--- src/rtl/mix_columns_stage.sv ---
// ---------------------------------------------------------------------------
// encryption_functions
//   GF(2^8) helpers shared by the AES datapath stages.
// ---------------------------------------------------------------------------
package encryption_functions;

  // Multiply by x in GF(2^8) modulo x^8+x^4+x^3+x+1.
  function automatic logic [7:0] mul2(input logic [7:0] x);
    return {x[6:0], 1'b0} ^ (x[7] ? 8'h1b : 8'h00);
  endfunction

  function automatic logic [7:0] mul3(input logic [7:0] x);
    return mul2(x) ^ x;
  endfunction

  // One MixColumns column; row 0 is the most significant byte.
  function automatic logic [31:0] mix_column(input logic [31:0] col);
    logic [7:0] s0, s1, s2, s3;
    logic [7:0] r0, r1, r2, r3;
    s0 = col[31:24];
    s1 = col[23:16];
    s2 = col[15:8];
    s3 = col[7:0];
    r0 = mul2(s0) ^ mul3(s1) ^ s2       ^ s3;
    r1 = s0       ^ mul2(s1) ^ mul3(s2) ^ s3;
    r2 = s0       ^ s1       ^ mul2(s2) ^ mul3(s3);
    r3 = mul3(s0) ^ s1       ^ s2       ^ mul2(s3);
    return {r0, r1, r2, r3};
  endfunction

endpackage

// ---------------------------------------------------------------------------
// mix_columns_stage
//   Iterative AES-128 MixColumns. Accepts one 128-bit state in IDLE, mixes
//   COLS_PER_CYCLE columns per BUSY cycle in place, then presents the result
//   in DONE until the consumer takes it. A bypassed block (final round) goes
//   straight from IDLE to DONE with the state untouched.
//
//   clk   : rising-edge clock
//   rst_n : asynchronous active-low reset
//   bus   : slave side of mix_columns_stage_if (in_* accept, out_* result)
// ---------------------------------------------------------------------------
module mix_columns_stage
  import encryption_functions::*;
#(
  parameter int COLS_PER_CYCLE = 1,
  parameter int TAG_WIDTH      = 4
) (
  input  logic                   clk,
  input  logic                   rst_n,
  mix_columns_stage_if.slave     bus
);

  localparam int NUM_COLS = 4;

  // With 4 columns per cycle the step is 4, which wraps the 2-bit counter
  // to 0; the single BUSY cycle then sees col_q == LAST_COL == 0.
  localparam logic [1:0] COL_STEP = 2'(COLS_PER_CYCLE);
  localparam logic [1:0] LAST_COL = 2'(NUM_COLS - COLS_PER_CYCLE);

  if (!(COLS_PER_CYCLE == 1 || COLS_PER_CYCLE == 2 || COLS_PER_CYCLE == 4)) begin : g_bad_cols
    $error("mix_columns_stage: COLS_PER_CYCLE must be 1, 2 or 4");
  end

  typedef enum logic [1:0] {
    IDLE = 2'd0,
    BUSY = 2'd1,
    DONE = 2'd2
  } state_e;

  state_e               state_q, state_d;
  logic [127:0]         work_q,  work_d;
  logic [TAG_WIDTH-1:0] tag_q,   tag_d;
  logic [1:0]           col_q,   col_d;
  logic [6:0]           col_lsb;

  always_comb begin
    // NOTE: every variable gets a default before the case; a path that leaves
    // one unassigned would infer a latch.
    state_d = state_q;
    work_d  = work_q;
    tag_d   = tag_q;
    col_d   = col_q;
    col_lsb = '0;

    unique case (state_q)
      IDLE: begin
        if (bus.in_valid) begin
          work_d  = bus.in_state;
          tag_d   = bus.in_tag;
          col_d   = '0;
          state_d = bus.in_bypass ? DONE : BUSY;
        end
      end

      BUSY: begin
        // Column c occupies bits [127-32c -: 32]; the counter is always
        // aligned to COLS_PER_CYCLE so col_q+k never exceeds 3.
        for (int k = 0; k < COLS_PER_CYCLE; k++) begin
          col_lsb = 7'(32 * (NUM_COLS - 1 - (int'(col_q) + k)));
          work_d[col_lsb +: 32] = mix_column(work_q[col_lsb +: 32]);
        end
        col_d = col_q + COL_STEP;
        if (col_q == LAST_COL) begin
          state_d = DONE;
        end
      end

      DONE: begin
        if (bus.out_ready) begin
          state_d = IDLE;
        end
      end

      default: state_d = IDLE;
    endcase
  end

  // NOTE: sequential state uses non-blocking assignments so every flop samples
  // the pre-edge value of every other flop.
  always_ff @(posedge clk or negedge rst_n) begin
    if (!rst_n) begin
      state_q <= IDLE;
      // NOTE: the 128-bit work register is reset on purpose: out_state is
      // driven straight from it and must read 0 after an aborted block.
      work_q  <= '0;
      tag_q   <= '0;
      col_q   <= '0;
    end else begin
      state_q <= state_d;
      work_q  <= work_d;
      tag_q   <= tag_d;
      col_q   <= col_d;
    end
  end

  assign bus.in_ready  = (state_q == IDLE);
  assign bus.out_valid = (state_q == DONE);
  assign bus.out_state = work_q;
  assign bus.out_tag   = tag_q;

endmodule

--- src/rtl/mix_columns_stage_if.sv ---
// ---------------------------------------------------------------------------
// mix_columns_stage_if
//   Handshake bundle for the iterative AES MixColumns stage.
//   Input side : in_valid / in_ready, in_state (128b), in_bypass, in_tag
//   Output side: out_valid / out_ready, out_state (128b), out_tag
//   modport master : the block feeding the stage and draining its result
//   modport slave  : the MixColumns stage itself
// ---------------------------------------------------------------------------
interface mix_columns_stage_if #(
  parameter int TAG_WIDTH = 4
);
  logic                 in_valid;
  logic                 in_ready;
  logic [127:0]         in_state;
  logic                 in_bypass;
  logic [TAG_WIDTH-1:0] in_tag;

  logic                 out_valid;
  logic                 out_ready;
  logic [127:0]         out_state;
  logic [TAG_WIDTH-1:0] out_tag;

  modport master (
    output in_valid, in_state, in_bypass, in_tag, out_ready,
    input  in_ready, out_valid, out_state, out_tag
  );

  modport slave (
    input  in_valid, in_state, in_bypass, in_tag, out_ready,
    output in_ready, out_valid, out_state, out_tag
  );
endinterface

--- src/flat_wrapper.sv ---
// flat-port wrapper written by rule: the top's interface ports become plain ports
module mix_columns_stage_flat import encryption_functions::*;
#(
  parameter int COLS_PER_CYCLE = 1,
  parameter int TAG_WIDTH      = 4
)
  (clk, rst_n, bus_in_valid, bus_in_state, bus_in_bypass, bus_in_tag, bus_out_ready, bus_in_ready, bus_out_valid, bus_out_state, bus_out_tag);
  mix_columns_stage_if #(.TAG_WIDTH(TAG_WIDTH)) bus_i ();
  input  logic clk;
  input  logic rst_n;
  input wire logic [$bits(bus_i.in_valid)-1:0] bus_in_valid;
  input wire logic [$bits(bus_i.in_state)-1:0] bus_in_state;
  input wire logic [$bits(bus_i.in_bypass)-1:0] bus_in_bypass;
  input wire logic [$bits(bus_i.in_tag)-1:0] bus_in_tag;
  input wire logic [$bits(bus_i.out_ready)-1:0] bus_out_ready;
  output wire logic [$bits(bus_i.in_ready)-1:0] bus_in_ready;
  output wire logic [$bits(bus_i.out_valid)-1:0] bus_out_valid;
  output wire logic [$bits(bus_i.out_state)-1:0] bus_out_state;
  output wire logic [$bits(bus_i.out_tag)-1:0] bus_out_tag;
  assign bus_i.in_valid = bus_in_valid;
  assign bus_i.in_state = bus_in_state;
  assign bus_i.in_bypass = bus_in_bypass;
  assign bus_i.in_tag = bus_in_tag;
  assign bus_i.out_ready = bus_out_ready;
  assign bus_in_ready = bus_i.in_ready;
  assign bus_out_valid = bus_i.out_valid;
  assign bus_out_state = bus_i.out_state;
  assign bus_out_tag = bus_i.out_tag;
  mix_columns_stage #(.COLS_PER_CYCLE(COLS_PER_CYCLE), .TAG_WIDTH(TAG_WIDTH)) u_core (.clk(clk), .rst_n(rst_n), .bus(bus_i));
endmodule
--- config.mk ---
export PLATFORM = ihp-sg13g2
export DESIGN_NAME = mix_columns_stage_flat
export DESIGN_NICKNAME = d
export VERILOG_FILES = /design/src/rtl/mix_columns_stage.sv /design/src/rtl/mix_columns_stage_if.sv /design/src/flat_wrapper.sv
export SDC_FILE = /design/constraint.sdc
export NUM_CORES = 1
export LEC_CHECK = 0
export ABC_AREA = 1
export BUFFER_PORTS_ARGS = -buffer_cell sg13g2_buf_2
export CAP_MARGIN = 30
export CORE_MARGIN = 24
export CORE_UTILIZATION = 59
export CTS_CLUSTER_DIAMETER = 30
export CTS_CLUSTER_SIZE = 5
export DETAILED_ROUTE_END_ITERATION = 6
export MAX_ROUTING_LAYER = Metal4
export PLACE_DENSITY = 0.95
export SYNTH_ARGS = -nofsm -noshare
export SYNTH_HDL_FRONTEND = slang
export SYNTH_SLANG_ARGS = --single-unit
--- constraint.sdc ---
create_clock -name clk -period 2.73 [get_ports clk]
set_input_delay 0.273 -clock clk [delete_from_list [all_inputs] [get_ports clk]]
set_output_delay 0.273 -clock clk [all_outputs]
set_load 0.005 [all_outputs]
==> results.md, run 1 <==
- Outcome: complete, but fails checks
- Violated checks: fanout limit
- Row cnt: 42
- Multiplexer share of the synthesized area: 0.00457
- Crit path from: u_core.col_q[0]$_DFFE_PN0P_
- PostCTS Resize Cnt: 0
- RR Endpoint: u_core.bus.out_state[6]$_DFFE_PN0P_
- Critical path type: reg2reg
- # nets final: about 1.7k
- Via count: 10.1k
- Reg-to-Reg Start: u_core.col_q[0]$_DFFE_PN0P_
- Max Buffers Root-to-Sink: 3
- Xor/xnor share of the synthesized area: 0.0804
- Sequential share of the synthesized area: 0.419
- Wire length on Metal3: between 20000 and 25000 um
- Width of the die: 212 um
- Antenna violations before repair: 0
- Worst path cell trace: buf_1, nor2_2, buf_1, buf_1, nand2_1, nand4_1, xor2_1, nand3_1, nand3_1, nand2_1
- Final wirelength: 50100 um
- Core area: 26000 sq um
- Worst slew margin: 0.779
- Cell Area, Synth: around 16000 sq um
- DR WL Metal4: about 5100 um
- Highest cell delay on the worst timing path: 0.34 ns
- Yosys warnings: 1
- Fin crit share: 0.813
- Main combinational cell family by area after synthesis: simple AND/OR/NAND/NOR gates
- Unique masters post-synth: 25
- Worst setup EP type: register
- Fmax: ~450 MHz
- Initial Util: 0.611
- Hold buffers post-CTS: 0
- Remaining Overflow, GRT: 0
- Slew Viols, Final: 0
- CP Depth: 10
- Post-Syn Area per Cell: 13.8 sq um
- Worst setup path endpoint: u_core.bus.out_state[6]$_DFFE_PN0P_
- Startpoint Class: register
- CP most frequent cell: buf_1
- Postcts setup bufs: 0
- TNS Setup: 0 ns
- Ranking of synthesized cells by area: dfrbpq_1 (42%), nand2_1 (19%), a22oi_1 (9.3%)
- Clk sink count: 136
- I/O pins: 271
- Worst R2R Path Depth: 10
- Root Buffer: buf_8
- First-pass GRT wire length: between 70000 and 80000 um
- 1st-pass router iterations: 5
- Max-fanout violation count: 1
- Setup-failing EPs final: 0
- Unrepaired setup endpoints after global routing: no
- Vias per cell: 6.66
- Reg2reg setup slack: 0.51 ns
- Commonest non-fill, non-tap cell in the layout: nand2_1
- Yosys reg bits: about 140
- Tap Count: 0
- Syn Inst Count: 1155
- Cell family with the largest share of critical-path delay: simple AND/OR/NAND/NOR gates
- CTS buffer count: 49
- DR WL/cell: ~33 um
- Layout area overhead: 25.2%
- Max FO, Critical Path: 8
- Syn nets: between 1k and 1.5k
- H-tree depth: 5
- Hold WC Path Type: in2reg
- Metal2 wire length: roughly 23000 um
- Die area: about 45000 sq um
- Worst EP required: a little under 3 ns
- Clock-pin slew on the worst setup and hold paths: 0.03 ns
- I/O Buffers: 270
- Synth top area share: 0.419
- Arrival time at the worst endpoint: between 2 and 2.5 ns
- Area leader, netlist: dfrbpq_1
- Clock skew: between 0.015 and 0.02 ns
- Worst-Margin Slew: 0.554 ns
- Die H: 212 um
- Antenna cells: 0
- Antenna Nets Post-Route: 0
- All-Layer GR Usage: 0.200
- Final hold violations: 0
- CP max stage cell: nand4_1
- Final GP Congestion: 0.733
- Post-synthesis simple-gate area fraction: 0.317
- HPWL Detailed: between 30000 and 40000 um
- Buffers plus inverters on the worst setup path: 3
- Largest net degree at the start of global routing: 17
- CTS tree: done
- Share of layout cells above drive strength 1: 0.239
- Final Critical Period: between 2 and 2.5 ns
- Worst skew pair latency: 0.38 ns
- Post-synthesis compound-gate area fraction: 0.113
- Drt drc: 0
- Vias in the first global route: around 9.7k
- Max Cap Viol: 0
- Most frequent cells in the layout: nand2_1 (419), buf_2 (276), a22oi_1 (136), dfrbpq_1 (136), nand3_1 (108)
- DRT iter0 DRCs: 1001
worst min-delay path: stages:
cell,delay (ns)
buf_2,0.05
a22oi_1,0.06
nand2_1,0.04
worst min path at each step:
stage,slack [ns],cells past startpoint,to,from
2_1_floorplan,0.30,2,u_core.bus.out_state[25]$_DFFE_PN0P_,u_core.bus.out_state[25]$_DFFE_PN0P_
3_3_place_gp,0.31,1,u_core.bus.out_tag[3]$_DFFE_PN0P_,u_core.bus.out_tag[3]$_DFFE_PN0P_
3_5_place_dp,0.31,1,u_core.bus.out_tag[3]$_DFFE_PN0P_,u_core.bus.out_tag[3]$_DFFE_PN0P_
4_1_cts,0.08,3,u_core.bus.out_state[15]$_DFFE_PN0P_,bus_in_state[15]
5_1_grt,0.05,3,u_core.bus.out_state[50]$_DFFE_PN0P_,bus_in_state[50]
6_report,0.1,3,u_core.bus.out_state[15]$_DFFE_PN0P_,bus_in_state[15]
state kept, by name, summed over array words and instances (netlist names):
signal	flops
u_core.bus.out_state	128
u_core.bus.out_tag	4
u_core.col_q	2
u_core.state_q	2
metrics by stage:
stage                     hold WS (ns)  setup WS [ns]  instances  area, sq um  utilization
after floorplan                  0.299           1.38       1155        15900            -
after global placement           0.309          0.737       1462        18400        0.706
after detailed placement         0.310          0.674       1462        18400        0.706
after CTS                       0.0759          0.607       1519        19900        0.766
after global routing            0.0519          0.379       1519        19900        0.766
final                           0.0971          0.511       1519        19900        0.766
layer usage:
metal	GRT usage	part of all wire
Metal2	0.357	0.46
Metal3	0.227	0.44
Metal4	0.00955	0.10
Metal5	-	0
final cells by class:
class	instances	area [sq um]
clock buffer	49	1500
fill	1095	6090
inverter	51	290
sequential	136	6660
timing repair buffer	372	3210
multi-input combinational	903	8190
clock inverter	8	43.5
kinds of logic (layout without fill, tap and decap cells):
logic type / count (synthesis) / count (layout)
XOR/XNOR: 88 / 88
AO/OA/AOI/OAI: 172 / 172
multiplexers: 4 / 4
buffers and inverters: 116 / 480
flip-flops: 136 / 136
AND/OR/NAND/NOR: 639 / 639
cells in the mapped netlist (all sizes together):
cell and number:
nand2 437, a22oi 136, dfrbpq 136, nand3 108, xnor2 80, buf 65, nor2 53, inv 51
nor2b 22, a21oi 19, o21ai 17, nand2b 12, xor2 8, mux2 4, and2 3, nand4 3
and3 1
Power of run 1 is left out: the tool's default activity adds up to more than one toggle a clock period on the data nets, which glitch-free logic cannot reach.
==> inputs of run 2 (changes only) <==
--- a/config.mk
+++ b/config.mk
@@ -9,12 +9,12 @@
 export BUFFER_PORTS_ARGS = -buffer_cell sg13g2_buf_2
 export CAP_MARGIN = 30
 export CORE_MARGIN = 24
-export CORE_UTILIZATION = 59
+export CORE_UTILIZATION = 54
 export CTS_CLUSTER_DIAMETER = 30
 export CTS_CLUSTER_SIZE = 5
 export DETAILED_ROUTE_END_ITERATION = 6
 export MAX_ROUTING_LAYER = Metal4
-export PLACE_DENSITY = 0.95
+export PLACE_DENSITY = 0.88
 export SYNTH_ARGS = -nofsm -noshare
 export SYNTH_HDL_FRONTEND = slang
 export SYNTH_SLANG_ARGS = --single-unit
==> constraint.sdc (replaced) <==
create_clock -name clk -period 2.3 [get_ports clk]
set_input_delay 0.23 -clock clk [delete_from_list [all_inputs] [get_ports clk]]
set_output_delay 0.23 -clock clk [all_outputs]
set_load 0.005 [all_outputs]
==> results.md, run 2 (synthesized netlist as in run 1, its figures left out) <==
- Outcome: complete, but fails checks
- Violated checks: fanout limit
- Final wirelength: around 50000 um
- First-pass GRT wire length: ~73000 um
- Worst slew margin: 0.828
- CTS tree: done
- Root Buffer: buf_8
- Die area: 48200 sq um
- Max FO, Critical Path: 8
- Clock-pin slew on the worst setup and hold paths: 0.02 ns
- Fin crit share: 0.921
- # nets final: 1655
- Unrepaired setup endpoints after global routing: no
- Initial Util: 0.557
- Worst skew pair latency: 0.38 ns
- Hold WC Path Type: in2reg
- FF+latch area: approximately 6700 sq um
- Area of the multi-input gates: 8190 sq um
- Row cnt: 44
- Core area: between 20000 and 30000 sq um
- Fillers: 1371
- Clock skew: 0.0103 ns
- Critical path type: reg2reg
- Worst-Margin Slew: 0.430 ns
- Drt drc: 0
- Layout area overhead: 25.5%
- Largest net degree at the start of global routing: 17
- 1st-pass router iterations: 7
- I/O Buffers: 270
- Width of the die: 220 um
- Vias per cell: 6.52
- Die H: ~220 um
- Final hold violations: 0
- Via count: 9936
- Commonest non-fill, non-tap cell in the layout: nand2_1
- Antenna Nets Post-Route: 0
- Clk sink count: 136
- Final GP Congestion: 0.757
- Fmax: about 470 MHz
- Final Critical Period: 2.12 ns
- Max Cap Viol: 0
- TNS Setup: 0 ns
- Postcts setup bufs: 0
- DRT iter0 DRCs: 790
- Arrival time at the worst endpoint: between 2 and 2.5 ns
- Slew Viols, Final: 0
- Worst setup EP type: register
- Max Buffers Root-to-Sink: 3
- Setup-failing EPs final: 0
- I/O pins: around 270
- Antenna violations before repair: 0
- H-tree depth: 5
- Antenna cells: 0
- Vias in the first global route: 9485
- Share of layout cells above drive strength 1: 0.238
- Max-fanout violation count: 1
- DR WL/cell: 32.8 um
- Max reg flops: 128
- Tap Count: 0
- HPWL Detailed: a little over 40000 um
- All-Layer GR Usage: 0.186
- Worst EP required: 2.55 ns
- Remaining Overflow, GRT: 0
- Startpoint Class: register
- Most frequent cells in the layout: nand2_1 (419), buf_2 (276), a22oi_1 (136), dfrbpq_1 (136), nand3_1 (108)
- CTS buffer count: 49
-- run 2: cell count changes in the layout (fill, tap and decap cells not counted), sizes merged --
cell  delta
buf      +5
-- run 2: path summary, 6_finish.rpt --
check                                                   from  slack (ns)  cells after the start                              endpoint
setup / recovery                 u_core.col_q[1]$_DFFE_PN0P_        0.18                      8   u_core.bus.out_state[0]$_DFFE_PN0P_
hold reg to reg            u_core.bus.out_tag[2]$_DFFE_PN0P_        0.32                      1     u_core.bus.out_tag[2]$_DFFE_PN0P_
min in group asynchronous                              rst_n        0.26                      2   u_core.bus.out_state[6]$_DFFE_PN0P_
setup reg to reg                 u_core.col_q[1]$_DFFE_PN0P_        0.18                      8   u_core.bus.out_state[0]$_DFFE_PN0P_
hold / removal                                 bus_in_tag[2]        0.06                      2     u_core.bus.out_tag[2]$_DFFE_PN0P_
max in group asynchronous                              rst_n        1.41                      4  u_core.bus.out_state[17]$_DFFE_PN0P_
-- run 2: critical path, cell delays in order (launching register included) --
cell,delay [ns]
dfrbpq_1,0.30
nand2_2,0.25
buf_1,0.19
nor2_1,0.33
nor2_1,0.31
buf_2,0.21
buf_1,0.19
a22oi_1,0.14
nand2_1,0.07
-- run 2: layout make-up --
cell class              count  share of cell area
repair buffers            377               0.163
multi-input cells         903               0.411
flip-flops and latches    136               0.334
inverters                  51              0.0146
clock inverters             8             0.00218
clock buffers              49              0.0755
-- run 2: metal layers --
layer | wire [um] | track usage
Metal2 | 22600 | 0.321
Metal3 | 23100 | 0.217
Metal4 | 4320 | 0.0110
Metal5 | 0 | -
-- run 2: stage by stage --
step	utilization	worst slack, ns	hold slack [ns]	instance area (sq um)	instances
6_report	0.699	0.181	0.0612	19900	1524
5_1_grt	0.699	0.0255	0.0384	19900	1524
3_3_place_gp	0.645	0.272	0.311	18400	1467
4_1_cts	0.699	0.214	0.0449	19900	1524
2_1_floorplan	-	0.952	0.299	15900	1155
3_5_place_dp	0.645	0.233	0.312	18400	1467
-- run 2: timing repair --
| item | in CTS | in global routing |
|---|---|---|
| gates resized for setup | 0 | 1 |
| setup endpoints to repair | 0 | 1 |
| hold buffers | 0 | 0 |
Power of run 2 is left out for the same reason.
==> inputs of run 3 (changes only) <==
--- a/config.mk
+++ b/config.mk
@@ -8,13 +8,15 @@
 export ABC_AREA = 1
 export BUFFER_PORTS_ARGS = -buffer_cell sg13g2_buf_2
 export CAP_MARGIN = 30
+export CELL_PAD_IN_SITES_DETAIL_PLACEMENT = 1
+export CELL_PAD_IN_SITES_GLOBAL_PLACEMENT = 2
 export CORE_MARGIN = 24
-export CORE_UTILIZATION = 54
+export CORE_UTILIZATION = 33
 export CTS_CLUSTER_DIAMETER = 30
 export CTS_CLUSTER_SIZE = 5
 export DETAILED_ROUTE_END_ITERATION = 6
 export MAX_ROUTING_LAYER = Metal4
-export PLACE_DENSITY = 0.88
+export PLACE_DENSITY = 0.89
 export SYNTH_ARGS = -nofsm -noshare
 export SYNTH_HDL_FRONTEND = slang
 export SYNTH_SLANG_ARGS = --single-unit
==> results.md, run 3 (synthesized netlist as in run 1, its figures left out) <==
- Outcome: complete, but fails checks
- Violated checks: fanout limit
- 1st-pass router iterations: 5
- First-pass GRT wire length: 82700 um
- Width of the die: ~270 um
- Startpoint Class: register
- Drt drc: 0
- Max Buffers Root-to-Sink: 3
- Largest net degree at the start of global routing: 17
- Final Critical Period: 2.13 ns
- Vias in the first global route: 9953
- Worst EP required: 2.55 ns
- Tap Count: 0
- RR Endpoint: u_core.bus.out_state[71]$_DFFE_PN0P_
- # nets final: 1665
- Max Cap Viol: 0
- Unrepaired setup endpoints after global routing: no
- Worst setup EP type: register
- Final GP Congestion: between 0.7 and 0.8
- All-Layer GR Usage: 0.143
- Clock-pin slew on the worst setup and hold paths: 0.03 ns
- Vias per cell: ~6.2
- Clk sink count: 136
- Layout area overhead: 26.0%
- Max reg flops: approximately 130
- TNS Setup: 0 ns
- CTS buffer count: 49
- Clock skew: 0.00729 ns
- Worst setup path endpoint: u_core.bus.out_state[71]$_DFFE_PN0P_
- Arrival time at the worst endpoint: 2.37 ns
- Row cnt: 57
- Worst R2R Path Depth: 12
- Share of layout cells above drive strength 1: 0.241
- Worst slew margin: 0.721
- Die H: around 270 um
- DR WL/cell: 37.6 um
- H-tree depth: 5
- HPWL Detailed: 48000 um
- Final hold violations: 0
- I/O pins: between 200 and 300
- Critical path type: reg2reg
- Setup-failing EPs final: 0
- Final wirelength: 57700 um
- Max FO, Critical Path: 8
- Worst skew pair latency: 0.37 ns
- Core area: approximately 47000 sq um
- Max-fanout violation count: 1
- Root Buffer: buf_8
- Commonest non-fill, non-tap cell in the layout: nand2_1
- Antenna Nets Post-Route: 0
- Most frequent cells in the layout: nand2_1 (418), buf_2 (280), a22oi_1 (136), dfrbpq_1 (136), nand3_1 (108)
- Slew Viols, Final: 0
- I/O Buffers: 270
- Reg2reg setup slack: 0.17 ns
- Remaining Overflow, GRT: 0
- Crit path from: u_core.col_q[0]$_DFFE_PN0P_
- Hold buffers post-CTS: 0
- Antenna violations before repair: 0
- CTS tree: done
- Fin crit share: 0.924
- Die area: 71500 sq um
- Via count: roughly 9.5k
- Reg-to-Reg Start: u_core.col_q[0]$_DFFE_PN0P_
- Hold WC Path Type: in2reg
- DRT iter0 DRCs: 534
- Worst-Margin Slew: about 0.7 ns
- Initial Util: 0.336
- Fmax: 470 MHz
- Antenna cells: 0
-- run 3: cell types whose count changed in the layout (fill, tap and decap cells not counted), sizes merged --
cell / change
buf: +10
-- run 3: timing repair --
item                                   in CTS  in global routing
endpoints found under the hold margin       0                  0
resized for setup                           0                  1
setup endpoints to repair                   0                  5
setup buffers                               0                  3
-- run 3: per-stage QoR --
stage	area, sq um	hold slack [ns]	util	setup slack [ns]	std cells
global route	20000	0.0240	0.424	0.00834	1534
global placement	18500	0.309	0.390	0.270	1474
CTS	20000	0.0325	0.423	0.121	1531
floorplan	15900	0.299	-	0.952	1155
finish	20000	0.0615	0.424	0.174	1534
detailed placement	18500	0.310	0.390	0.166	1474
-- run 3: critical path, cell delays in order (launching register included) --
cell	delay (ns)
dfrbpq_1	0.27
buf_1	0.18
buf_1	0.16
buf_1	0.17
nand2_1	0.10
nand2_1	0.05
nand2_1	0.05
nand2_1	0.19
xnor2_1	0.22
xnor2_1	0.14
xnor2_1	0.30
nand2_1	0.12
nand2_1	0.05
-- run 3: final cells by class --
cell class              count  area (sq um)
repair buffers            387          3330
flip-flops and latches    136          6660
inverters                  51           290
clock buffers              49          1500
clock inverters             8          43.5
multi-input cells         903          8190
fillers                  3476         27200
-- run 3: how the worst min path moves through the flow --
stage | start | end | slack, ns | cells past startpoint
detailed placement | u_core.bus.out_tag[3]$_DFFE_PN0P_ | u_core.bus.out_tag[3]$_DFFE_PN0P_ | 0.31 | 1
floorplan | u_core.bus.out_state[25]$_DFFE_PN0P_ | u_core.bus.out_state[25]$_DFFE_PN0P_ | 0.30 | 2
global placement | u_core.bus.out_tag[2]$_DFFE_PN0P_ | u_core.bus.out_tag[2]$_DFFE_PN0P_ | 0.31 | 1
finish | bus_in_tag[0] | u_core.bus.out_tag[0]$_DFFE_PN0P_ | 0.06 | 2
global route | bus_in_tag[0] | u_core.bus.out_tag[0]$_DFFE_PN0P_ | 0.02 | 2
CTS | bus_in_tag[0] | u_core.bus.out_tag[0]$_DFFE_PN0P_ | 0.03 | 2
-- run 3: metal layers --
| metal | wire [um] | share of wire | vias up | track usage |
|---|---|---|---|---|
| Metal1 | - | - | 4710 | - |
| Metal2 | 29400 | 0.51 | 4588 | 0.250 |
| Metal3 | 26600 | 0.46 | 231 | 0.170 |
| Metal4 | 1700 | 0.029 | 0 | 0.00173 |
| Metal5 | 0 | 0 | - | - |
Power of run 3 is left out for the same reason.
